`src/rtl/variable_delay_if.sv`:
```
// variable_delay_if: data/control bundle for the variable delay line.
interface variable_delay_if #(
  parameter int WIDTH      = 8,
  parameter int MAX_CYCLES = 16
);
  localparam int CW = $clog2(MAX_CYCLES + 1);
  logic             en;
  logic             clear;
  logic [CW-1:0]    cycles;
  logic [WIDTH-1:0] in;
  logic             in_valid;
  logic [WIDTH-1:0] out;
  logic             out_valid;
  logic             cycles_err;
  modport master (output en, clear, cycles, in, in_valid, input out, out_valid, cycles_err);
  modport slave  (input en, clear, cycles, in, in_valid, output out, out_valid, cycles_err);
endinterface

```
`src/rtl/variable_delay.sv`:
```
// variable_delay: enable-gated shift pipe with a runtime-selected output tap.
module variable_delay #(
  parameter int               WIDTH       = 8,
  parameter int               MAX_CYCLES  = 16,
  parameter logic [WIDTH-1:0] RESET_VALUE = '0
) (
  input logic              clk,
  input logic              rst,
  variable_delay_if.slave  bus
);
  localparam int CW = $clog2(MAX_CYCLES + 1);
  if (WIDTH < 1 || MAX_CYCLES < 1) begin : g_bad_params
    $error("variable_delay: WIDTH and MAX_CYCLES must be >= 1");
  end
  logic [WIDTH-1:0]      data_q [MAX_CYCLES];
  logic [WIDTH-1:0]      data_d [MAX_CYCLES];
  logic [MAX_CYCLES-1:0] vld_q, vld_d;
  logic [CW-1:0]         d;
  logic [WIDTH-1:0]      tap_data;
  logic                  tap_vld;
  always_comb begin
    data_d = data_q;
    vld_d  = vld_q;
    if (bus.clear) begin
      for (int i = 0; i < MAX_CYCLES; i++) data_d[i] = RESET_VALUE;
      vld_d = '0;
    end else if (bus.en) begin
      data_d[0] = bus.in;
      vld_d[0]  = bus.in_valid;
      for (int i = 1; i < MAX_CYCLES; i++) begin
        data_d[i] = data_q[i-1];
        vld_d[i]  = vld_q[i-1];
      end
    end
  end
  always_ff @(posedge clk or posedge rst) begin
    if (rst) begin
      for (int i = 0; i < MAX_CYCLES; i++) data_q[i] <= RESET_VALUE;
      vld_q <= '0;
    end else begin
      data_q <= data_d;
      vld_q  <= vld_d;
    end
  end
  assign bus.cycles_err = bus.cycles > CW'(MAX_CYCLES);
  assign d = bus.cycles_err ? CW'(MAX_CYCLES) : bus.cycles;
  // D=0 bypasses the pipe; otherwise stage D-1 is the tap
  always_comb begin
    tap_data = bus.in;
    tap_vld  = bus.in_valid;
    for (int i = 0; i < MAX_CYCLES; i++) begin
      if (d == CW'(i + 1)) begin
        tap_data = data_q[i];
        tap_vld  = vld_q[i];
      end
    end
  end
  assign bus.out_valid = tap_vld;
  assign bus.out       = tap_vld ? tap_data : RESET_VALUE;
endmodule

```
`src/flat_wrapper.sv`:
```
// flat-port wrapper written by rule: the top's interface ports become plain ports
module variable_delay_flat 
#(
  parameter int               WIDTH       = 8,
  parameter int               MAX_CYCLES  = 16,
  parameter logic [WIDTH-1:0] RESET_VALUE = '0
)
  (clk, rst, bus_en, bus_clear, bus_cycles, bus_in, bus_in_valid, bus_out, bus_out_valid, bus_cycles_err);
  variable_delay_if #(.WIDTH(WIDTH), .MAX_CYCLES(MAX_CYCLES)) bus_i ();
  input logic clk;
  input logic rst;
  input wire logic [$bits(bus_i.en)-1:0] bus_en;
  input wire logic [$bits(bus_i.clear)-1:0] bus_clear;
  input wire logic [$bits(bus_i.cycles)-1:0] bus_cycles;
  input wire logic [$bits(bus_i.in)-1:0] bus_in;
  input wire logic [$bits(bus_i.in_valid)-1:0] bus_in_valid;
  output wire logic [$bits(bus_i.out)-1:0] bus_out;
  output wire logic [$bits(bus_i.out_valid)-1:0] bus_out_valid;
  output wire logic [$bits(bus_i.cycles_err)-1:0] bus_cycles_err;
  assign bus_i.en = bus_en;
  assign bus_i.clear = bus_clear;
  assign bus_i.cycles = bus_cycles;
  assign bus_i.in = bus_in;
  assign bus_i.in_valid = bus_in_valid;
  assign bus_out = bus_i.out;
  assign bus_out_valid = bus_i.out_valid;
  assign bus_cycles_err = bus_i.cycles_err;
  variable_delay #(.WIDTH(WIDTH), .MAX_CYCLES(MAX_CYCLES), .RESET_VALUE(RESET_VALUE)) u_core (.clk(clk), .rst(rst), .bus(bus_i));
endmodule
```
`config.mk`:
```
export PLATFORM = asap7
export DESIGN_NAME = variable_delay_flat
export DESIGN_NICKNAME = d
export VERILOG_FILES = /design/src/rtl/variable_delay_if.sv /design/src/rtl/variable_delay.sv /design/src/flat_wrapper.sv
export SDC_FILE = /design/constraint.sdc
export NUM_CORES = 1
export LEC_CHECK = 0
export BUFFER_PORTS_ARGS = -buffer_cell BUFx2_ASAP7_75t_R
export CAP_MARGIN = 15
export CORE_ASPECT_RATIO = 0.8
export CORE_MARGIN = 1
export CORE_UTILIZATION = 50
export CORNER = BC
export CTS_CLUSTER_SIZE = 20
export DETAILED_ROUTE_END_ITERATION = 16
export GPL_ROUTABILITY_DRIVEN = 0
export GPL_TIMING_DRIVEN = 1
export MAX_ROUTING_LAYER = M5
export PLACE_DENSITY = 0.69
export SLEW_MARGIN = 5
export SYNTH_ARGS = -nofsm -noshare
export SYNTH_HDL_FRONTEND = slang
export SYNTH_SLANG_ARGS = --single-unit
```
`constraint.sdc`:
```
# times in ps, capacitances in fF
create_clock -name clk -period 350 [get_ports clk]
set_clock_uncertainty 10 [all_clocks]
set_input_delay 17.5 -clock clk [delete_from_list [all_inputs] [get_ports clk]]
set_output_delay 17.5 -clock clk [all_outputs]
set_load 1 [all_outputs]
```
==> metrics, run 1 <==
final period demand of the worst path=around 330 ps; CTS tree=done; largest net degree at the start of global routing=103; mapped cell area=114.1 sq um; library cells used by synthesis=32; fin. max-slew vios=0; slew margin rel.=0.2581; status=finished, final reports clean; Hold Crit Class=primary input to async pin; Non-Filler Instances=1050; commonest non-fill, non-tap cell in the layout=NAND2x1; Clock Pin Slew Worst Setup and Hold Paths=between 10 and 15 ps; post-CTS sizing=0; DR vias/cell=7.718; Slew @ Worst Pin=around 240 ps; leading area contributor after synthesis=DFFASRHQNx1; Crit path arrival time=between 200 and 300 ps; routed len/inst=2.181 um; Main synth FF type=DFFASRHQNx1; Pwr per Cell Area=10640 mW/mm^2; Avg Cell Area, Syn=0.1484 sq um; Layout Nets=957; Tot Pwr=1.373 mW; I/O pin count=28; Synth top area share=0.4785; RSZ-0062 raised after global routing=false; ys async rst share=1.000; share of cells above drive strength 1=0.3172; die span in x=between 15 and 20 um; GR Overflow Total=0; setup_tns=0 ps; R2R depth=3; Fin. Hold Viols=0; Final HPWL DP=1488 um; residual DRC count=0; sequential area share after synthesis=0.4785; Max Fclk=3074 MHz; DP Cell Count=around 1000; Worst-Skew Late Latency=64 ps; startpoint types=register; Synth Instances=769; global-route wire length before repair=3616 um; Final ANT Viol Nets=0; synthesis-to-layout area growth=13.15%; Synth area leaders=DFFASRHQNx1 48%, OA211x2 15%, NAND2x1 12%; drt first pass iters=4; CTS max path bufs=2; PortBufs=27; Lkg Pwr=around 60 nW; fin crit share=0.9294; Crit Path Max Fanout=9; final core occ=0.5791; Worst IR Drop VDD=3.608 mV; Root Buffer=BUFx4; flops & latches, synth=about 140; CP Class=register to output port; CTS Sinks=144; Setup-failing EPs final=0; number of global-route vias before repair=just under 7000; H-tree Lvls=4; Worst Hold Margin=1.393 ps; Die Ht=approximately 16 um; DRT Wirelength=2290 um; total track usage=0.1240; max-cap viol count=0; vias post-DR=8104; initial DRC count=approximately 440; ant diodes=0; die area=293.0 sq um; crit path capture type=output port; Core Footprint=roughly 220 sq um; Starting Density=0.5118; most frequent cells in the layout=154 x NAND2x1, 145 x OA211x2, 144 x DFFASRHQNx1, 144 x TIEHIx1, 93 x INVx1; postcts setup bufs=0; YS warnings=1; Rows=49; CP required=323 ps; Num CTS Buffers=17; cts hold-fix bufs=31
## metrics by stage
stage / setup WS (ps) / cell area [sq um]
floorplan: 53.28 / 120.3
global placement: 39.96 / 121.3
detailed placement: 38.36 / 121.3
CTS: 23.81 / 128.8
global route: 12.23 / 129.1
finish: 24.73 / 129.1
## flip-flops by register name (all words and copies together), names as in the netlist
name,cells
u_core.data_q,128
u_core.vld_q,16
## synthesized netlist by cell type (2+ instances only)
master and instances:
NAND2x1 154, OA211x2 145, DFFASRHQNx1 144, INVx1 96
BUFx2 56, AO21x1 34, OA222x2 18, AO221x1 17
OA21x2 11, AO32x1 10, AOI21x1 9, NOR2x1 9
AOI221x1 8, AOI22x1 8, OA22x2 8, AND2x2 7
AND3x1 7, BUFx3 5, OR3x1 4, BUFx6f 3
AND4x1 2, AND5x1 2, INVx2 2, OR2x2 2
## report_power, final
group          leakage, nW  switching (mW)  internal, mW
Combinational         39.7           0.133         0.114
Sequential            15.4          0.0360         0.461
Clock                 4.77           0.268         0.362
## area by class of cell
type,instances,area (sq um)
Tap cell,98,2.858
Tie cell,144,6.299
Multi-Input combinational cell,461,50.07
Clock buffer,22,4.316
Fill cell,1195,93.81
Clock inverter,10,0.9040
Inverter,98,4.389
Sequential cell,144,54.59
Timing Repair Buffer,73,5.672
## cell families after synthesis
kind of cell	count (synthesis)	synth area share
other	1	0.0003834
AOI/OAI and AO/OA	271	0.2915
and+or+nand+nor	190	0.1473
DFF	144	0.4785
buffers and inverters	163	0.08230
## critical path: stages, from the launching register on
cell and delay (ps):
DFFASRHQNx1 50, INVx1 12, AND4x1 23, AOI211x1 8, OA222x2 25, OA21x2 16, OR3x1 19, AND5x1 15
OA21x2 31, AOI21x1 15, BUFx2 16
## routing by layer
metal / up-vias / global-route usage / routed length, um
M7: - / - / 0
M3: 480 / 0.1761 / 1123
M4: 36 / 0.02608 / 208
M6: 0 / - / 0
M5: 0 / 0.01801 / 30
M2: 4655 / 0.2481 / 927
M1: 2933 / - / -
## final timing paths
check                                    from            endpoint  slack [ps]
min                                       rst   u_core.data_q[49]           1
min reg2reg                 u_core.data_q[76]   u_core.data_q[68]          45
max reg2reg                u_core.data_q[121]  u_core.data_q[121]         224
max in group asynchronous                 rst    u_core.data_q[6]         263
max                           u_core.vld_q[0]          bus_out[1]          25
min in group clk                    bus_in[6]  u_core.data_q[126]           3
(Power assumes the default switching activity.)
==> inputs of run 2 (changes only) <==
--- a/config.mk
+++ b/config.mk
@@ -8,7 +8,7 @@
 export BUFFER_PORTS_ARGS = -buffer_cell BUFx2_ASAP7_75t_R
 export CAP_MARGIN = 15
 export CORE_ASPECT_RATIO = 0.8
-export CORE_MARGIN = 1
+export CORE_MARGIN = 2.5
 export CORE_UTILIZATION = 50
 export CORNER = BC
 export CTS_CLUSTER_SIZE = 20
==> metrics, run 2 (synthesis results as in run 1) <==
Fin. Hold Viols=0; Sw Share=0.3197; CP max-delay cell=DFFASRHQNx1; H-tree Lvls=4; routed len/inst=2.237 um; number of flip-flops in the largest register=128; total track usage=0.09106; status=finished, final reports clean; startpoint types=register; slew margin rel.=0.5452; CTS max path bufs=2; Crit path arrival time=296 ps; Worst IR Drop VDD=3.882 mV; Layout Nets=959; most frequent cells in the layout=154 x NAND2x1, 145 x OA211x2, 144 x DFFASRHQNx1, 144 x TIEHIx1, 93 x INVx1; Multi-input gate area=50.07 sq um; I/O pin count=28; Crit Path Max Fanout=9; crit path capture type=output port; Rows=49; GR Overflow Total=0; Lkg Pwr=60.11 nW; Internal Pwr Total=roughly 0.93 mW; Most common cell on crit path=OA21x2; vias post-DR=8148; Root Buffer=BUFx4; Slew @ Worst Pin=145.5 ps; die area=between 400 and 500 sq um; flop-to-flop setup slack=around 230 ps; Max Fclk=3089 MHz; drt first pass iters=4; post-CTS sizing=0; PortBufs=27; Seq pwr share=0.365; final period demand of the worst path=323.7 ps; Clock Pin Slew Worst Setup and Hold Paths=~13 ps; fin worst setup slack=about 26 ps; Pwr per Cell Area=10510 mW/mm^2; Core Footprint=between 200 and 250 sq um; Setup-failing EPs final=0; largest net degree at the start of global routing=79; die span in x=21.89 um; Num CTS Buffers=17; setup_tns=0 ps; commonest non-fill, non-tap cell in the layout=NAND2x1; Final ANT Viol Nets=0; CTS Sinks=~140; CP required=323 ps; CP Class=register to output port; global-route wire length before repair=around 3700 um; Tot Pwr=1.361 mW; DRT Wirelength=2353 um; RSZ-0062 raised after global routing=false; initial DRC count=324; cts hold-fix bufs=34; residual DRC count=0; DR vias/cell=a little under 8; postcts setup bufs=0; Hold Crit Class=primary input to register; grt M3 use=0.1337; Starting Density=0.5118; max-cap viol count=0; DP Cell Count=984; synthesis-to-layout area growth=13.46%; fin. max-slew vios=0; Top Usage Layer GRT=M2; Critical Path, Cell by Cell=INVx1 > AND4x1 > AOI211x1 > OA222x2 > OA21x2 > OR3x1 > AND5x1 > OA21x2 > AOI21x1 > BUFx2; area post-placement=approximately 120 sq um; Setup Slack @ Placement=35.19 ps; Logic pwr share=0.180; final core occ=0.5807; GRT M2 Usage=0.1739; crit-path max cell delay=50 ps; fin crit share=0.9249; CTS tree=done; Non-Filler Instances=around 1100; Final HPWL DP=1586 um; Worst Hold Margin=around 3.6 ps; sw power=~0.44 mW; register area=54.59 sq um; share of cells above drive strength 1=0.3187; Biggest register=u_core.data_q; Clock Power Share=0.456; Worst-Skew Late Latency=63 ps; number of global-route vias before repair=roughly 7000; ant diodes=0; cell area after layout=129.4 sq um; Die Ht=between 15 and 20 um; biggest regs=u_core.data_q x128, u_core.vld_q x16; GR Util M4=0.02133; # fillers=approximately 1200
## run 2: cell types whose count changed in the layout (fill, tap and decap cells not counted)
cell / delta
BUFx2: +1
INVx5: -3
BUFx6f: +1
CKINVDCx5p33: +1
BUFx8: +1
BUFx12: -1
INVx4: +2
## run 2: cell type report
type | count | area share
Sequential cell | 144 | 0.4217
Multi-Input combinational cell | 461 | 0.3868
Clock buffer | 22 | 0.03289
Tie cell | 144 | 0.04866
Tap cell | 98 | 0.02208
Inverter | 98 | 0.03390
Timing Repair Buffer | 75 | 0.04551
Clock inverter | 10 | 0.008448
## run 2: path summary, 6_finish.rpt
check / start / end / cells past startpoint
min in group asynchronous: rst / u_core.data_q[41] / 7
min reg2reg: u_core.data_q[56] / u_core.data_q[48] / 2
min: bus_in[6] / u_core.data_q[126] / 5
max: u_core.vld_q[0] / bus_out[3] / 10
max reg2reg: u_core.data_q[123] / u_core.data_q[123] / 3
max in group asynchronous: rst / u_core.data_q[97] / 7
## run 2: critical path, delay by kind of cell (launching register included)
family                 cells  cell delay (ps)
AOI/OAI and AO/OA          5               97
buffers and inverters      2               27
DFF                        1               50
and+or+nand+nor            3               55
## run 2: power by group through the flow
stage	registers (mW)	logic (mW)	clock network (mW)
after floorplan	0.502	0.208	0
after global placement	0.505	0.231	0
after detailed placement	0.505	0.232	0
after CTS	0.496	0.242	0.624
after global routing	0.498	0.257	0.644
final	0.496	0.244	0.620
## run 2: routing by layer
| layer | routed length (um) | part of all wire |
|---|---|---|
| M4 | 243 | 0.10 |
| M6 | 0 | 0 |
| M2 | 941 | 0.40 |
| M3 | 1137 | 0.48 |
| M5 | 31 | 0.013 |
| M7 | 0 | 0 |
==> inputs of run 3 (changes only) <==
--- a/config.mk
+++ b/config.mk
@@ -9,14 +9,13 @@
 export CAP_MARGIN = 15
 export CORE_ASPECT_RATIO = 0.8
 export CORE_MARGIN = 2.5
-export CORE_UTILIZATION = 50
+export CORE_UTILIZATION = 35
 export CORNER = BC
 export CTS_CLUSTER_SIZE = 20
 export DETAILED_ROUTE_END_ITERATION = 16
 export GPL_ROUTABILITY_DRIVEN = 0
 export GPL_TIMING_DRIVEN = 1
 export MAX_ROUTING_LAYER = M5
-export PLACE_DENSITY = 0.69
 export SLEW_MARGIN = 5
 export SYNTH_ARGS = -nofsm -noshare
 export SYNTH_HDL_FRONTEND = slang
==> metrics, run 3 (synthesis results as in run 1) <==
CP max-delay cell=DFFASRHQNx1; Lkg Pwr=60.53 nW; crit-path leading delay family=compound AO/OA/AOI/OAI gates; Crit path arrival time=approximately 300 ps; CTS max path bufs=2; number of flip-flops in the largest register=128; commonest non-fill, non-tap cell in the layout=NAND2x1; max-cap viol count=0; routed len/inst=2.257 um; CP Class=register to output port; postcts setup bufs=0; I/O pin count=28; initial DRC count=302; flop-to-flop setup slack=227 ps; most frequent cells in the layout=154 x NAND2x1, 145 x OA211x2, 144 x DFFASRHQNx1, 144 x TIEHIx1, 93 x INVx1; Worst IR Drop VDD=4.060 mV; Final HPWL DP=1569 um; GR Overflow Total=0; H-tree Lvls=4; setup_tns=0 ps; final period demand of the worst path=330.9 ps; fin. max-slew vios=0; Num CTS Buffers=17; drt first pass iters=4; WP depth=10; RSZ-0062 raised after global routing=false; slew margin rel.=0.3363; status=complete, but fails checks; global-route wire length before repair=3845 um; Clock Pin Slew Worst Setup and Hold Paths=15 ps; total track usage=0.07128; Most common cell on crit path=OA21x2; CP Buf/Inv Count=2; Biggest register=u_core.data_q; Fin. Hold Viols=5; CP startpoint=u_core.vld_q[0]; PortBufs=27; Pwr per Cell Area=10740 mW/mm^2; Root Buffer=BUFx4; crit path capture=bus_out[1]; CTS Sinks=between 100 and 150; Starting Density=0.3556; ant diodes=0; CTS tree=done; biggest regs=u_core.data_q x128, u_core.vld_q x16; DR vias/cell=about 7.4; Critical Path, Cell by Cell=INVx1 > AND4x1 > AOI211x1 > OA222x2 > OA21x2 > OR3x1 > AND5x1 > OA21x2 > AOI21x1 > BUFx2; FF-to-FF Start=u_core.data_q[126]; Worst-Skew Late Latency=66 ps; crit path capture type=output port; number of global-route vias before repair=7123; CP required=323 ps; share of cells above drive strength 1=0.3201; die span in x=25.19 um; vias post-DR=8000; fin crit share=0.9453; die area=532.6 sq um; area post-placement=122.0 sq um; RR Endpoint=u_core.data_q[126]; Layout Nets=961; Final ANT Viol Nets=0; Setup-failing EPs final=0; Worst Hold Margin=-5.622 ps; residual DRC count=0; Max Fclk=3022 MHz; Core Footprint=320.9 sq um; crit-path max cell delay=just over 50 ps; failing checks=hold timing; Crit Path Max Fanout=9; Slew @ Worst Pin=212.4 ps; DRT Wirelength=2424 um; synthesis-to-layout area growth=14.16%; Rows=59; Hold Crit Class=primary input to async pin; R2R depth=3; startpoint types=register; Die Ht=21.15 um; cell area after layout=130.2 sq um; largest net degree at the start of global routing=127
run 3: cell count changes in the layout (fill, tap and decap cells not counted), sizes merged:
cell	delta
BUF	+3
CKINVDC	-1
run 3: what timing repair did:
| action | CTS | global route |
|---|---|---|
| setup endpoints to repair | 0 | 0 |
| hold buffers | 37 | 1 |
| gates resized for setup | 0 | 0 |
| hold endpoints to repair | 59 | 1 |
run 3: per-layer routing:
layer	GRT usage	vias up	wire length, um
M4	0.01432	36	186
M7	-	-	0
M2	0.1372	4625	1018
M5	0.01297	0	49
M3	0.1027	398	1170
M1	-	2941	-
M6	-	0	0
run 3: worst min path at each step:
stage                              end         start  slack, ps  depth (start not counted)
floorplan           u_core.data_q[127]     bus_in[7]         18                          1
global placement     u_core.data_q[73]           rst         26                          2
detailed placement   u_core.data_q[69]           rst         27                          2
CTS                 u_core.data_q[122]     bus_in[2]        0.1                          5
global route           u_core.vld_q[0]  bus_in_valid        0.1                          5
finish               u_core.data_q[49]           rst         -6                          6
run 3: area by class of cell:
type / count / area, sq um
inverter: 98 / 4.389
multi-input combinational: 461 / 50.07
fill: 1613 / 190.6
clock buffer: 23 / 4.607
clock inverter: 9 / 0.8165
tie: 144 / 6.299
sequential: 144 / 54.59
timing repair buffer: 77 / 6.036
tap: 118 / 3.441
run 3: report_power, final:
group          total (mW)  internal, mW  switching [mW]
Sequential          0.496         0.461          0.0352
Combinational       0.248         0.114           0.134
Clock               0.655         0.385           0.270
Total                1.40         0.960           0.439
run 3: per-stage QoR:
step / power [mW] / cells / hold WS (ps) / setup slack, ps / util
global route: 1.441 / 1074 / 0.09802 / 10.14 / 0.4059
global placement: 0.7393 / 1004 / 26.47 / 48.75 / 0.3804
detailed placement: 0.7397 / 1004 / 27.29 / 45.43 / 0.3804
CTS: 1.402 / 1073 / 0.1140 / 19.51 / 0.4057
finish: 1.399 / 1074 / -5.622 / 19.14 / 0.4059
floorplan: 0.7093 / 912 / 17.59 / 53.28 / -
run 3: worst reg2reg max path, delay by kind of cell, from the launching register on:
family	cells	stage delay (ps)
DFF	1	53
and+or+nand+nor	1	15
AOI/OAI and AO/OA	1	21
buffers and inverters	1	13
